==> src/rtl/fht_loader_pkg.sv <==
// Shared types and helpers for the ADC-to-FHT frame loader.
package fht_loader_pkg;

    typedef enum logic [1:0] {IDLE, LOAD, START, WAIT} state_t;

    localparam int N_POINT_DEF = 1024;
    localparam int LOG2_N      = $clog2(N_POINT_DEF);

    // Mirrors the low nbits of k; bits above nbits come back as zero.
    function automatic logic [31:0] rev(input logic [31:0] k, input int nbits);
        logic [31:0] r;
        r = '0;
        for (int i = 0; i < 32; i++) begin
            if (i < nbits) r[nbits-1-i] = k[i];
        end
        return r;
    endfunction

endpackage

==> src/rtl/fht_adc_loader_if.sv <==
// Bus between the ADC loader, the ADC source and fht_top's input banks.
interface fht_adc_loader_if #(
    parameter int ADC_BIT = 15,
    parameter int A_BIT   = 8
);
    logic                      iEN;
    logic signed [ADC_BIT-1:0] iADC_DATA;
    logic                      iADC_VALID;
    logic                      oADC_READY;
    logic signed [ADC_BIT-1:0] oDATA;
    logic [A_BIT-1:0]          oADDR_WR;
    logic [3:0]                oWE;
    logic                      oSTART;
    logic                      iFHT_RDY;
    logic                      oBUSY;
    logic                      oOVF;

    modport master (
        input  iEN, iADC_DATA, iADC_VALID, iFHT_RDY,
        output oADC_READY, oDATA, oADDR_WR, oWE, oSTART, oBUSY, oOVF
    );

    modport slave (
        output iEN, iADC_DATA, iADC_VALID, iFHT_RDY,
        input  oADC_READY, oDATA, oADDR_WR, oWE, oSTART, oBUSY, oOVF
    );
endinterface

==> src/rtl/fht_bank_addr_gen.sv <==
// Maps sample index k to a bank one-hot and bank address, registered one cycle.
module fht_bank_addr_gen
    import fht_loader_pkg::*;
#(
    parameter int A_BIT  = 8,
    parameter int BITREV = 0
) (
    input  logic               clk,
    input  logic               rst_n,
    input  logic [A_BIT+1:0]   k,
    input  logic               wr,
    output logic [3:0]         we,
    output logic [A_BIT-1:0]   addr
);
    localparam int LG_N = A_BIT + 2;

    logic [LG_N-1:0] p;

    // NOTE: p gets a value on every path before any condition, so no latch is inferred.
    always_comb begin
        p = k;
        if (BITREV != 0) p = LG_N'(rev(32'(k), LG_N));
    end

    // The low two index bits select the bank, the rest form the bank address.
    always_ff @(posedge clk or negedge rst_n) begin
        if (!rst_n) begin
            we   <= '0;
            addr <= '0;
        end else begin
            we <= '0;
            if (wr) begin
                we   <= 4'b0001 << p[1:0];
                addr <= p[A_BIT+1:2];
            end
        end
    end

endmodule

==> src/rtl/fht_adc_loader.sv <==
// Streams one N-point ADC frame into fht_top's banks, pulses iSTART, then waits for oRDY.
module fht_adc_loader
    import fht_loader_pkg::*;
#(
    parameter int ADC_BIT = 15,
    parameter int A_BIT   = 8,
    parameter int N_POINT = N_POINT_DEF,
    parameter int BITREV  = 0
) (
    input  logic              iCLK,
    input  logic              iRESET,
    fht_adc_loader_if.master  bus
);
    localparam int              LG_N   = A_BIT + 2;
    localparam logic [LG_N-1:0] K_LAST = LG_N'(N_POINT - 1);

    state_t          state;
    logic [LG_N-1:0] k;
    logic            gap_q;
    logic            rdy_q;
    logic            accept;

    assign accept = bus.iADC_VALID & bus.oADC_READY & (state == LOAD);

    fht_bank_addr_gen #(
        .A_BIT  (A_BIT),
        .BITREV (BITREV)
    ) u_addr_gen (
        .clk   (iCLK),
        .rst_n (iRESET),
        .k     (k),
        .wr    (accept),
        .we    (bus.oWE),
        .addr  (bus.oADDR_WR)
    );

    // NOTE: every register here updates with <=, so all reads see pre-edge values.
    always_ff @(posedge iCLK or negedge iRESET) begin
        if (!iRESET) begin
            state          <= IDLE;
            k              <= '0;
            gap_q          <= 1'b0;
            rdy_q          <= 1'b0;
            bus.oADC_READY <= 1'b0;
            bus.oDATA      <= '0;
            bus.oSTART     <= 1'b0;
            bus.oBUSY      <= 1'b0;
            bus.oOVF       <= 1'b0;
        end else begin
            rdy_q      <= bus.iFHT_RDY;
            bus.oSTART <= 1'b0;
            bus.oOVF   <= bus.iEN & (bus.oOVF | (bus.iADC_VALID & ~bus.oADC_READY));
            if (accept) bus.oDATA <= ADC_BIT'(bus.iADC_DATA);

            unique case (state)
                IDLE: begin
                    k              <= '0;
                    bus.oBUSY      <= 1'b0;
                    bus.oADC_READY <= bus.iEN;
                    if (bus.iEN) state <= LOAD;
                end
                LOAD: begin
                    // A completed frame wins over a simultaneous disarm.
                    if (accept && k == K_LAST) begin
                        k              <= '0;
                        gap_q          <= 1'b0;
                        state          <= START;
                        bus.oADC_READY <= 1'b0;
                        bus.oBUSY      <= 1'b1;
                    end else if (!bus.iEN) begin
                        k              <= '0;
                        state          <= IDLE;
                        bus.oADC_READY <= 1'b0;
                        bus.oBUSY      <= 1'b0;
                    end else begin
                        bus.oADC_READY <= 1'b1;
                        if (accept) begin
                            k         <= k + 1'b1;
                            bus.oBUSY <= 1'b1;
                        end
                    end
                end
                START: begin
                    // First cycle is the gap after the final write strobe.
                    gap_q <= 1'b1;
                    if (gap_q) begin
                        bus.oSTART <= 1'b1;
                        state      <= WAIT;
                    end
                end
                WAIT: begin
                    if (bus.iFHT_RDY && !rdy_q) begin
                        state          <= bus.iEN ? LOAD : IDLE;
                        bus.oADC_READY <= bus.iEN;
                        bus.oBUSY      <= 1'b0;
                    end
                end
                default: state <= IDLE;
            endcase
        end
    end

endmodule

==> src/flat_wrapper.sv <==
// flat-port wrapper written by rule: the top's interface ports become plain ports
module fht_adc_loader_flat import fht_loader_pkg::*;
#(
    parameter int ADC_BIT = 15,
    parameter int A_BIT   = 8,
    parameter int N_POINT = N_POINT_DEF,
    parameter int BITREV  = 0
)
  (iCLK, iRESET, bus_iEN, bus_iADC_DATA, bus_iADC_VALID, bus_iFHT_RDY, bus_oADC_READY, bus_oDATA, bus_oADDR_WR, bus_oWE, bus_oSTART, bus_oBUSY, bus_oOVF);
  fht_adc_loader_if #(.ADC_BIT(ADC_BIT), .A_BIT(A_BIT)) bus_i ();
  input  logic iCLK;
  input  logic iRESET;
  input wire logic [$bits(bus_i.iEN)-1:0] bus_iEN;
  input wire logic [$bits(bus_i.iADC_DATA)-1:0] bus_iADC_DATA;
  input wire logic [$bits(bus_i.iADC_VALID)-1:0] bus_iADC_VALID;
  input wire logic [$bits(bus_i.iFHT_RDY)-1:0] bus_iFHT_RDY;
  output wire logic [$bits(bus_i.oADC_READY)-1:0] bus_oADC_READY;
  output wire logic [$bits(bus_i.oDATA)-1:0] bus_oDATA;
  output wire logic [$bits(bus_i.oADDR_WR)-1:0] bus_oADDR_WR;
  output wire logic [$bits(bus_i.oWE)-1:0] bus_oWE;
  output wire logic [$bits(bus_i.oSTART)-1:0] bus_oSTART;
  output wire logic [$bits(bus_i.oBUSY)-1:0] bus_oBUSY;
  output wire logic [$bits(bus_i.oOVF)-1:0] bus_oOVF;
  assign bus_i.iEN = bus_iEN;
  assign bus_i.iADC_DATA = bus_iADC_DATA;
  assign bus_i.iADC_VALID = bus_iADC_VALID;
  assign bus_i.iFHT_RDY = bus_iFHT_RDY;
  assign bus_oADC_READY = bus_i.oADC_READY;
  assign bus_oDATA = bus_i.oDATA;
  assign bus_oADDR_WR = bus_i.oADDR_WR;
  assign bus_oWE = bus_i.oWE;
  assign bus_oSTART = bus_i.oSTART;
  assign bus_oBUSY = bus_i.oBUSY;
  assign bus_oOVF = bus_i.oOVF;
  fht_adc_loader #(.ADC_BIT(ADC_BIT), .A_BIT(A_BIT), .N_POINT(N_POINT), .BITREV(BITREV)) u_core (.iCLK(iCLK), .iRESET(iRESET), .bus(bus_i));
endmodule
==> config.mk <==
export PLATFORM = ihp-sg13g2
export DESIGN_NAME = fht_adc_loader_flat
export DESIGN_NICKNAME = d
export VERILOG_FILES = /design/src/rtl/fht_loader_pkg.sv /design/src/rtl/fht_adc_loader_if.sv /design/src/rtl/fht_bank_addr_gen.sv /design/src/rtl/fht_adc_loader.sv /design/src/flat_wrapper.sv
export SDC_FILE = /design/constraint.sdc
export NUM_CORES = 1
export LEC_CHECK = 0
export BUFFER_PORTS_ARGS = -buffer_cell sg13g2_buf_2
export CORE_MARGIN = 17
export CORE_UTILIZATION = 25
export CTS_CLUSTER_SIZE = 6
export DETAILED_ROUTE_END_ITERATION = 7
export HOLD_SLACK_MARGIN = 0.08
export PLACE_DENSITY = 0.42
export SYNTH_ARGS = -nofsm -noshare
export SYNTH_HDL_FRONTEND = slang
export SYNTH_SLANG_ARGS = --single-unit
==> constraint.sdc <==
create_clock -name iCLK -period 2.3 [get_ports iCLK]
set_input_delay 0.115 -clock iCLK [delete_from_list [all_inputs] [get_ports iCLK]]
set_output_delay 0.115 -clock iCLK [all_outputs]
set_load 0.05 [all_outputs]
After elaboration in Yosys (flattened, before gate mapping)
Index checks and enable logic that the tools add are counted.
Operators by class
  add/sub/neg operators: 1
  equal/unequal tests: 10
  shifts and indexed selects: 1
  muxes and demuxes: 25
  bitwise operators: 6
  reductions and logical operators: 12
Operators with widths (number)
  10-bit 2-to-1 mux: 3
  10-bit case mux with 2 select lines: 1
  1-bit 2-to-1 mux: 11
  10-bit by 1-bit adder with 10-bit output (second input constant): 1
  10-bit == test (second input constant): 1
  2-bit 2-to-1 mux: 5
  2-bit case mux with 4 select lines: 1
  1-bit case mux with 3 select lines: 2
  2-bit AND reduction: 3
  1-bit AND: 4
  2-bit == test (second input constant): 2
  4-bit 2-to-1 mux: 1
  2-bit by 1-bit inequality test with 1-bit output (second input constant): 2
  2-bit inequality test (second input constant): 2
  4-bit by 3-bit inequality test with 1-bit output (second input constant): 1
  4-bit AND reduction: 1
  2-bit nonzero test: 2
  1-bit by 2-bit left shift with 4-bit output (first input constant): 1
  3-bit inequality test (second input constant): 1
  3-bit AND reduction: 1
  3-bit nonzero test: 1
  2-bit by 1-bit == test with 1-bit output (second input constant): 1
  1-bit logical AND: 2
  2-bit logical NOT: 1
  other kinds (4): 4
Storage, ports and cells
  register bits: 45
  input port bits: 20

Logic depth before layout (Yosys ltp)
Gate-level depths: netlist of the first run.
  depth in word-level cells: 6
  mapped depth: 6
  mapped depth without buffers: 4

Hierarchy
From an unflattened synthesis of the first run, not the netlist that was laid out.
Unflattened totals
  cell total of the unflattened synthesis: 161
  area, all modules: 3518.0 um^2
Modules (own cells, without submodules)
  fht_adc_loader: instances 1, cells each 133, area an instance 2687.1 um^2, seq. area each 1616.6 um^2
  fht_bank_addr_gen: instances 1, cells each 28, area an instance 831.0 um^2, seq. area each 587.9 um^2

Worst setup path before layout of the first run
No wires, ideal clock.
  path kind: register to register
  from: register u_core.bus.oADC_READY (netlist name)
  to: register u_core.k[5]
  setup time: 0.119 ns
  data arrival time: 1.028 ns
  required time: 2.181 ns
  setup slack: 1.153 ns
  stages on the path, launching flop included: 6
  period minus slack after synthesis: 1.147 ns
  path through: dfrbpq_1 > and4_1 > buf_8 > nand4_1 > a21o_1 > a21o_1
Between the ends
  longest elaborated chain between the ends: 5
Ends and longest elaborated chain
  1-bit AND * (2 in series): line fht_adc_loader.sv:23  | assign accept = bus.iADC_VALID & bus.oADC_READY & (state == LOAD);
  1-bit logical AND: line fht_adc_loader.sv:64  | if (accept && k == K_LAST) begin
  4-bit by 3-bit inequality test with 1-bit output (no source line) or 10-bit 2-to-1 mux (tied branches)
  2-bit AND reduction (no source line) or 10-bit case mux with 2 select lines (tied branches)
  end signal, assigned: line fht_adc_loader.sv:78  | k <= k + 1'b1;
  end, declared: line fht_adc_loader.sv:18  | logic [LG_N-1:0] k;
Every way passes the cells marked *; elsewhere a longest branch is shown, timed or not.
A chain may end at the register's enable or synchronous reset.

Worst setup path in the final report of the first run
  from: register u_core.k[0]
  to: register u_core.k[9]
Between the ends
  longest elaborated chain between the ends: 5
Ends and longest elaborated chain
  10-bit by 1-bit adder with 10-bit output: line fht_adc_loader.sv:78
  10-bit 2-to-1 mux: line fht_adc_loader.sv:77  | if (accept) begin
  10-bit 2-to-1 mux: line fht_adc_loader.sv:70  | end else if (!bus.iEN) begin
  10-bit 2-to-1 mux: line fht_adc_loader.sv:64
  10-bit case mux with 2 select lines: line fht_adc_loader.sv:55  | unique case (state)
Parallel ways exist; a longest one is shown, timed or not. The select of a mux whose other input is x is not followed.

==> run metrics, run 1 <==
Worst setup EP type flop; Comb power frac around 16%; CP Launch Type flop; number of port buffers 50; Die ar. about 24000 sq um; reg2reg end u_core.k[9]; Leakage between 600 and 700 nW; largest fanout on the critical path 7; Area Overhead vs Synth 22.9%; Final Hold Vio Count 0; #FFs+latches synth 45; Worst Max-Slew Pin Slew roughly 0.27 ns; crit path time final about 1.2 ns; worst slack, placed between 1 and 1.5 ns; drt via density a little under 6; gpl congestion roughly 0.45; overall power between 1.5 and 2 mW; unrepaired setup endpoints after global routing no; Initial DRT Pass Iterations 4; sequential power share 65.7%; switching power total 0.380 mW; Metal3 Track Usage GR 6.32%; Seq/Total Area, Yosys 61.1%; Post-Route WL about 6700 um; Sw Ratio 21.3%; Setup Viol. Count Final 0; initial antenna violation count 0; most common cell after layout, fill and taps aside buf_2; Power Dens Cells between 400 and 500 nW/um^2; Post-Syn Area approximately 3600 sq um; most frequent cells in the layout buf_2 (50), dfrbpq_1 (45), mux2_1 (23), dlygate4sd3_1 (17), buf_1 (15); NumNets Final 269; reg2reg start u_core.k[0]; DRC Markers 0; Metal2 usage between 10% and 20%; status complete, no violations; max-cap violation count 0; worst reg2reg path depth 5; clk slew on worst S/H paths roughly 0.04 ns; Clock Power Share between 10% and 20%; Hold Crit Class in2reg; antenna-violating nets left 0; vias in the first global route 1583; Cell variety after synth 24; Tcrit/Tclk final between 50% and 60%; max_slew headroom between 80% and 90%; n_taps 0; post-DP HPWL approximately 5000 um; syn nets about 190; Skew-Pair Late Insertion Delay approximately 0.23 ns; CP required ~2.4 ns; First DRT Iteration DRCs between 50 and 60; first-pass GRT wire length roughly 10000 um; Die Ht 154 um; worst hold slack slightly above 0.1 ns; Finished Core Util 31.6%; layout cell share with drive strength beyond 1 24.0%; reg2reg setup slack 1.10 ns; final worst slack roughly 1.1 ns; CTS tree done; yosys warns 1; Metal4 usage 0%; Overflow after GRT 0; worst path arrival time roughly 1.3 ns; Hold Path Sink u_core.bus.oOVF; Die X 154 um; max-fanout violation count 0; Ports 51; Core Footprint around 14000 sq um; largest net degree at the start of global routing 9; TritonCTS buffer count 9; CTS sink cnt 45; H-tree Lvls 3; FP Rows 31; # diodes 0; Fin Setup TNS 0 ns; Post-Syn Instances around 170; Hold Path Stages 3; Peak VDD IR just under 4000 uV; Global Route Usage Sum 4.02%; max-slew violations 0; filler instances 947; class of the most critical setup path reg2reg; Clock Tree Root buf_4; min-delay src bus_iADC_VALID; vias between 1000 and 1500; CTS resizes 0; Int Power around 1.4 mW; Setup Skew 0.00453 ns; Clock Path Buffers 2; Initial Util between 20% and 30%; WL per Instance 26.9 um; Avg Inst Size Synth about 22 sq um; Fmax ~830 MHz; busiest grt layer Metal2
## cell usage after synthesis
library cell,count,area share [%]
nand3b_1,2,0.70
nand2_1,9,1.8
a22oi_1,2,0.60
nor2_1,7,1.4
inv_1,5,0.75
a21o_1,8,2.8
nor3_1,8,2.0
nor2_2,1,0.30
nand3_1,5,1.3
nand4_1,6,1.8
or2_1,1,0.25
nor2b_1,4,1.0
mux2_1,23,12
nand2b_1,3,0.75
o21ai_1,9,2.3
nor4_1,2,0.60
and4_1,2,0.81
xor2_1,1,0.40
buf_4,4,1.6
and2_1,2,0.50
a21oi_1,11,2.8
buf_8,4,2.6
dfrbpq_1,45,61
buf_1,1,0.20
## flip-flops by register name (all words and copies together), names as in the netlist
| register | cells |
|---|---|
| u_core.bus.oDATA | 15 |
| u_core.k | 10 |
| u_core.u_addr_gen.addr | 8 |
| u_core.u_addr_gen.we | 4 |
| u_core.state | 2 |
| u_core.bus.oADC_READY | 1 |
| u_core.bus.oBUSY | 1 |
| u_core.bus.oOVF | 1 |
| u_core.bus.oSTART | 1 |
| u_core.gap_q | 1 |
| u_core.rdy_q | 1 |
## worst max path at each step
| stage | start | endpoint |
|---|---|---|
| 2_1_floorplan | u_core.bus.oADC_READY | u_core.k[5] |
| 3_3_place_gp | u_core.k[0] | u_core.k[5] |
| 3_5_place_dp | u_core.state[0] | u_core.gap_q |
| 4_1_cts | u_core.state[0] | u_core.gap_q |
| 5_1_grt | u_core.state[0] | u_core.gap_q |
| 6_report | u_core.k[0] | u_core.k[9] |
## power by group through the flow
stage	Clock (mW)	Combinational, mW	Sequential, mW
3_5_place_dp	0	0.272	1.18
5_1_grt	0.360	0.308	1.18
4_1_cts	0.333	0.291	1.17
2_1_floorplan	0	0.0996	1.28
3_3_place_gp	0	0.275	1.18
6_report	0.322	0.289	1.17
## worst max-delay path: stages (launching register included)
cell      delay [ns]
dfrbpq_1        0.21
buf_1           0.15
and4_1          0.29
nand4_1         0.18
a21o_1          0.15
a21o_1          0.11
## layout make-up
type	instances	area, sq um	share of cell area [%]
inverters	5	27.2	0.614
repair buffers	82	840	19.0
multi-input cells	106	1210	27.4
clock buffers	9	131	2.95
flip-flops and latches	45	2200	49.7
clock inverters	3	16.3	0.368
## cell families (layout without fill, tap and decap cells)
logic type / Yosys count / count (layout) / synth area share (%)
compound gates: 30 / 30 / 8.45
flops: 45 / 45 / 61.1
mux: 23 / 23 / 11.6
xor+xnor: 1 / 1 / 0.403
simple gates: 52 / 52 / 13.2
buf+inv: 14 / 99 / 5.18
## metrics by stage
stage,instance area [sq um],instances
3_5_place_dp,4010,221
6_report,4430,250
2_1_floorplan,3610,165
4_1_cts,4420,249
5_1_grt,4430,250
3_3_place_gp,4010,221
## per-layer routing
layer | wire length [um] | up-vias | share of wire, %
Metal3 | 3010 | 8 | 45
Metal1 | - | 793 | -
Metal4 | 34 | 0 | 0.51
Metal5 | 0 | - | 0
Metal2 | 3680 | 675 | 55
## timing repair
action                                 CTS  global route
setup buffers                            0             0
hold buffers                            16             1
endpoints found under the hold margin   16             1
(Power assumes the default switching activity.)
==> run 2, diff against run 1 <==
==> constraint.sdc (replaced) <==
create_clock -name iCLK -period 1.2 [get_ports iCLK]
set_input_delay 0.06 -clock iCLK [delete_from_list [all_inputs] [get_ports iCLK]]
set_output_delay 0.06 -clock iCLK [all_outputs]
set_load 0.05 [all_outputs]
==> run 2 against run 1 <==
- global-route usage is 0.21 points higher
- clock skew is 0.0030 ns higher
- utilization is 0.54 points higher
- cell count is 2.0% higher
- via count hardly changed
- highest routed layer unchanged
- sequential share of layout area is 0.84 points lower
- sequential cell count stayed put
- combinational power is 91% higher
- worst hold slack better by 0.056 ns
- critical path depth is 1 lower
- first-iteration DRC count is 40% higher
==> run metrics, run 2 (synthesis results as in run 1) <==
reg2reg start u_core.bus.oADC_READY; unrepaired setup endpoints after global routing no; max-slew violations 0; Clock Tree Root buf_4; Post-Route WL 6990 um; most frequent cells in the layout buf_2 (53), dfrbpq_1 (45), mux2_1 (23), dlygate4sd3_1 (19), buf_1 (13); gpl congestion roughly 0.45; max reg flops 15; Worst Path Buf+Inv 0; antenna-violating nets left 0; CP delay by family, top simple AND/OR/NAND/NOR gates; Power Dens Cells ~760 nW/um^2; H-tree Lvls 3; cell-by-cell listing of the critical path and4_2 > nand4_1 > a21o_1 > a21o_1; reg2reg end u_core.k[9]; Top reg by flops u_core.bus.oDATA; filler instances slightly above 900; Leakage a little over 600 nW; max incr delay on CP approximately 0.28 ns; Area Overhead vs Synth 25.1%; reg2reg setup slack 0.11 ns; class of the most critical setup path reg2reg; post-DP HPWL roughly 5000 um; Hold Path Sink u_core.k[1]; Die X approximately 150 um; crit path time final about 1.1 ns; largest net degree at the start of global routing 9; Initial Util between 20% and 30%; Crit-path slowest cell and4_2; Hold Crit Class in2reg; most common cell after layout, fill and taps aside buf_2; Fmax roughly 920 MHz; Setup Skew around 0.0075 ns; FP Rows 31; worst path arrival time around 1.2 ns; CTS sink cnt 45; worst reg2reg path depth 4; Die Ht roughly 150 um; Peak VDD IR approximately 6600 uV; max-fanout violation count 0; Final Hold Vio Count 0; vias in the first global route 1607; largest fanout on the critical path 7; CTS tree done; # diodes 0; TritonCTS buffer count 9; CP required approximately 1.3 ns; Setup Viol. Count Final 0; number of port buffers 50; top flop regs u_core.bus.oDATA: 15 flops, u_core.k: 10 flops, u_core.u_addr_gen.addr: 8 flops; Hold Path Stages 4; NumNets Final 274; CP Launch Type flop; Ports 51; crit-path most repeated cell a21o_1; Die ar. around 24000 sq um; Worst Max-Slew Pin Slew roughly 0.24 ns; Fin Setup TNS 0 ns; layout cell share with drive strength beyond 1 about a quarter; Skew-Pair Late Insertion Delay 0.24 ns; status complete, no violations; Core Footprint ~14000 sq um; Initial DRT Pass Iterations 4; drt via density just under 6; DRC Markers 0; n_taps 0; Tcrit/Tclk final between 90% and 100%; First DRT Iteration DRCs 73; first-pass GRT wire length ~11000 um; vias approximately 1500; fin cells 255; min-delay src bus_iADC_VALID; clk slew on worst S/H paths around 0.050 ns; max_slew headroom roughly nine tenths; max-cap violation count 0; Worst setup EP type flop; Clock Path Buffers 2; Overflow after GRT 0; WL per Instance about 27 um; Global Route Usage Sum roughly 4.2%; initial antenna violation count 0; DP Cell Count 224
## run 2: cell types whose count changed in the layout (fill, tap and decap cells not counted), sizes merged
cell / delta
buf: +3
dlygate4sd3: +2
## run 2: worst min-delay path, stage by stage
cell	delay (ns)
buf_2	0.08
nand3_1	0.05
a21oi_1	0.06
o21ai_1	0.07
## run 2: final cells by class
| class | count | area, sq um | area share [%] |
|---|---|---|---|
| multi-input combinational | 106 | 1220 | 27.0 |
| clock inverter | 3 | 16.3 | 0.362 |
| timing repair buffer | 87 | 914 | 20.3 |
| sequential | 45 | 2200 | 48.9 |
| clock buffer | 9 | 131 | 2.90 |
| inverter | 5 | 27.2 | 0.604 |
## run 2: layer usage
| metal | global-route usage (%) | routed length (um) | vias to the layer above |
|---|---|---|---|
| Metal1 | - | - | 797 |
| Metal2 | 11.0 | 3900 | 666 |
| Metal3 | 6.50 | 3060 | 12 |
| Metal4 | 0 | 34 | 0 |
| Metal5 | 0 | 0 | - |
## run 2: how the worst max path moves through the flow
stage | start | to | depth (start not counted)
global placement | u_core.state[0] | u_core.gap_q | 4
CTS | u_core.bus.oADC_READY | u_core.k[9] | 4
detailed placement | u_core.bus.oADC_READY | u_core.k[9] | 4
global route | u_core.state[0] | u_core.bus.oDATA[3] | 4
floorplan | u_core.bus.oADC_READY | u_core.k[5] | 5
finish | u_core.bus.oADC_READY | u_core.k[9] | 4
## run 2: where the power goes
group	switching (mW)	internal [mW]	total, mW
Clock	0.346	0.283	0.630
Sequential	0.0622	2.19	2.26
Combinational	0.337	0.216	0.553
Total	0.746	2.69	3.44
## run 2: timing repair
item / 4_1_cts / 5_1_grt
hold endpoints to repair: 22 / 0
hold buffers: 19 / 0
gates resized for setup: 0 / 1
setup endpoints to repair: 0 / 1
setup buffers: 0 / 0
## run 2: per-stage QoR
step / hold WS, ns / utilization [%] / setup slack [ns] / power, mW / area [sq um]
after floorplan: 0.0922 / - / 0.0527 / 2.65 / 3610
after global placement: 0.168 / 28.9 / 0.113 / 2.80 / 4050
after detailed placement: 0.174 / 28.9 / 0.104 / 2.80 / 4050
after CTS: 0.153 / 32.2 / 0.0775 / 3.47 / 4510
after global routing: 0.159 / 32.2 / 0.0235 / 3.57 / 4510
final: 0.157 / 32.2 / 0.111 / 3.44 / 4510
==> run 3, diff against run 2 <==
--- a/config.mk
+++ b/config.mk
@@ -7,11 +7,11 @@
 export LEC_CHECK = 0
 export BUFFER_PORTS_ARGS = -buffer_cell sg13g2_buf_2
 export CORE_MARGIN = 17
-export CORE_UTILIZATION = 25
+export CORE_UTILIZATION = 53
 export CTS_CLUSTER_SIZE = 6
 export DETAILED_ROUTE_END_ITERATION = 7
 export HOLD_SLACK_MARGIN = 0.08
-export PLACE_DENSITY = 0.42
+export PLACE_DENSITY = 0.8
 export SYNTH_ARGS = -nofsm -noshare
 export SYNTH_HDL_FRONTEND = slang
 export SYNTH_SLANG_ARGS = --single-unit
==> run 3 against run 2 <==
- combinational power rose by 0.7%
- die area fell by 43%
- sequential cell count unchanged
- total power decreased by 1.1%
- count of clock-buffer cells in the layout stayed put
- first-iteration DRC count shrank 4.1%
- via count rose by 0.61%
==> run metrics, run 3 (synthesis results as in run 1) <==
Skew-Pair Late Insertion Delay ~0.22 ns; max-fanout violation count 0; Tcrit/Tclk final between 90% and 100%; Metal3 Track Usage GR 9.74%; Global Route Usage Sum ~6.5%; largest fanout on the critical path 6; Core Footprint around 6500 sq um; Die ar. approximately 14000 sq um; busiest grt layer Metal2; Metal4 usage 0%; max incr delay on CP ~0.24 ns; filler instances 293; clk slew on worst S/H paths 0.04 ns; max-cap violation count 0; Post-Route WL between 6000 and 7000 um; antenna-violating nets left 0; n_taps 0; crit path time final roughly 1.1 ns; Clock Tree Root buf_4; Die X 116 um; initial antenna violation count 0; most common cell after layout, fill and taps aside buf_2; Peak VDD IR 5760 uV; Fmax about 900 MHz; Initial DRT Pass Iterations 4; max-slew violations 0; class of the most critical setup path reg2reg; Setup Viol. Count Final 0; number of port buffers 50; WL per Instance 24.7 um; Worst setup EP type flop; cell-by-cell listing of the critical path buf_1 > nand4_1 > o21ai_1 > nor2b_1 > o21ai_1; Finished Core Util around 69%; Hold Crit Class in2reg; Initial Util around 55%; NumNets Final about 270; CP required 1.31 ns; most frequent cells in the layout buf_2 (53), dfrbpq_1 (45), mux2_1 (23), dlygate4sd3_1 (19), buf_1 (13); Leakage around 160 nW; CP Launch Type flop; Metal2 usage around 17%; Overflow after GRT 0; Power Dens Cells between 700 and 800 nW/um^2; Setup Skew 0.00302 ns; DP Area between 4000 and 5000 sq um; vias between 1000 and 1500; DP Cell Count approximately 220; postcts setup bufs 0; gpl congestion just over 0.5; Worst Max-Slew Pin Slew roughly 0.23 ns; max reg flops 15; Top reg by flops u_core.bus.oDATA; Crit-path slowest cell nand4_1; Clock Path Buffers 2; Fin Setup TNS 0 ns; worst path arrival time ~1.2 ns; worst slack, placed 0.130 ns; post-DP HPWL about 4500 um; layout cell share with drive strength beyond 1 24.9%; first-pass GRT wire length 9950 um; final worst slack between 0.09 and 0.1 ns; Die Ht 116 um; FP Rows 21; H-tree Lvls 3; vias in the first global route 1570; Ports 51; top flop regs u_core.bus.oDATA: 15 flops, u_core.k: 10 flops, u_core.u_addr_gen.addr: 8 flops; crit-path most repeated cell o21ai_1; fin area approximately 4500 sq um; Area Overhead vs Synth 24.2%; CTS tree done; First DRT Iteration DRCs 70; CTS resizes 0; TritonCTS buffer count 9; Final Hold Vio Count 0; status complete, no violations; fin cells approximately 250; # diodes 0; CTS sink cnt 45; DRC Markers 0; drt via density roughly 5.9; largest net degree at the start of global routing 9; unrepaired setup endpoints after global routing no; max_slew headroom about nine tenths
[run 3: path summary, 6_finish.rpt]
check	startpoint	endpoint	slack [ns]	cells after the start
setup / recovery	u_core.k[0]	u_core.k[4]	0.09	5
hold / removal	bus_iADC_VALID	u_core.k[0]	0.19	5
setup reg to reg	u_core.k[0]	u_core.k[4]	0.09	5
hold reg to reg	u_core.gap_q	u_core.bus.oSTART	0.30	2
max in group asynchronous	iRESET	u_core.bus.oDATA[7]	0.33	4
min in group asynchronous	iRESET	u_core.k[4]	0.44	2
[run 3: metal layers]
layer   vias to the layer above  wire (um)
Metal5                        -          0
Metal4                        0         92
Metal3                       22       2700
Metal2                      663       3450
Metal1                      799          -
[run 3: final cells by class]
type                            count  area (sq um)  share of cell area, %
Sequential cell                    45          2200                   49.2
Timing Repair Buffer               85           885                   19.8
Clock inverter                      3          16.3                  0.365
Inverter                            5          27.2                  0.608
Clock buffer                        9           131                   2.92
Multi-Input combinational cell    106          1210                   27.1
[run 3: critical path, delay by kind of cell (launching register included)]
kind / cells / cell delay (ns)
AOI/OAI and AO/OA: 2 / 0.24
and+or+nand+nor: 2 / 0.38
DFF: 1 / 0.23
buffers and inverters: 1 / 0.14
[run 3: repair_timing]
item                       CTS  global route
setup endpoints to repair    0             0
hold buffers                19             0
hold endpoints to repair    22             0
[run 3: power by group]
part           switching, mW  internal [mW]
Sequential            0.0592           2.20
Combinational          0.344          0.213
Clock                  0.306          0.283
[run 3: stage by stage]
step,power [mW],hold slack (ns)
global route,3.51,0.196
floorplan,2.65,0.0922
detailed placement,2.79,0.170
CTS,3.41,0.172
global placement,2.78,0.166
finish,3.40,0.188
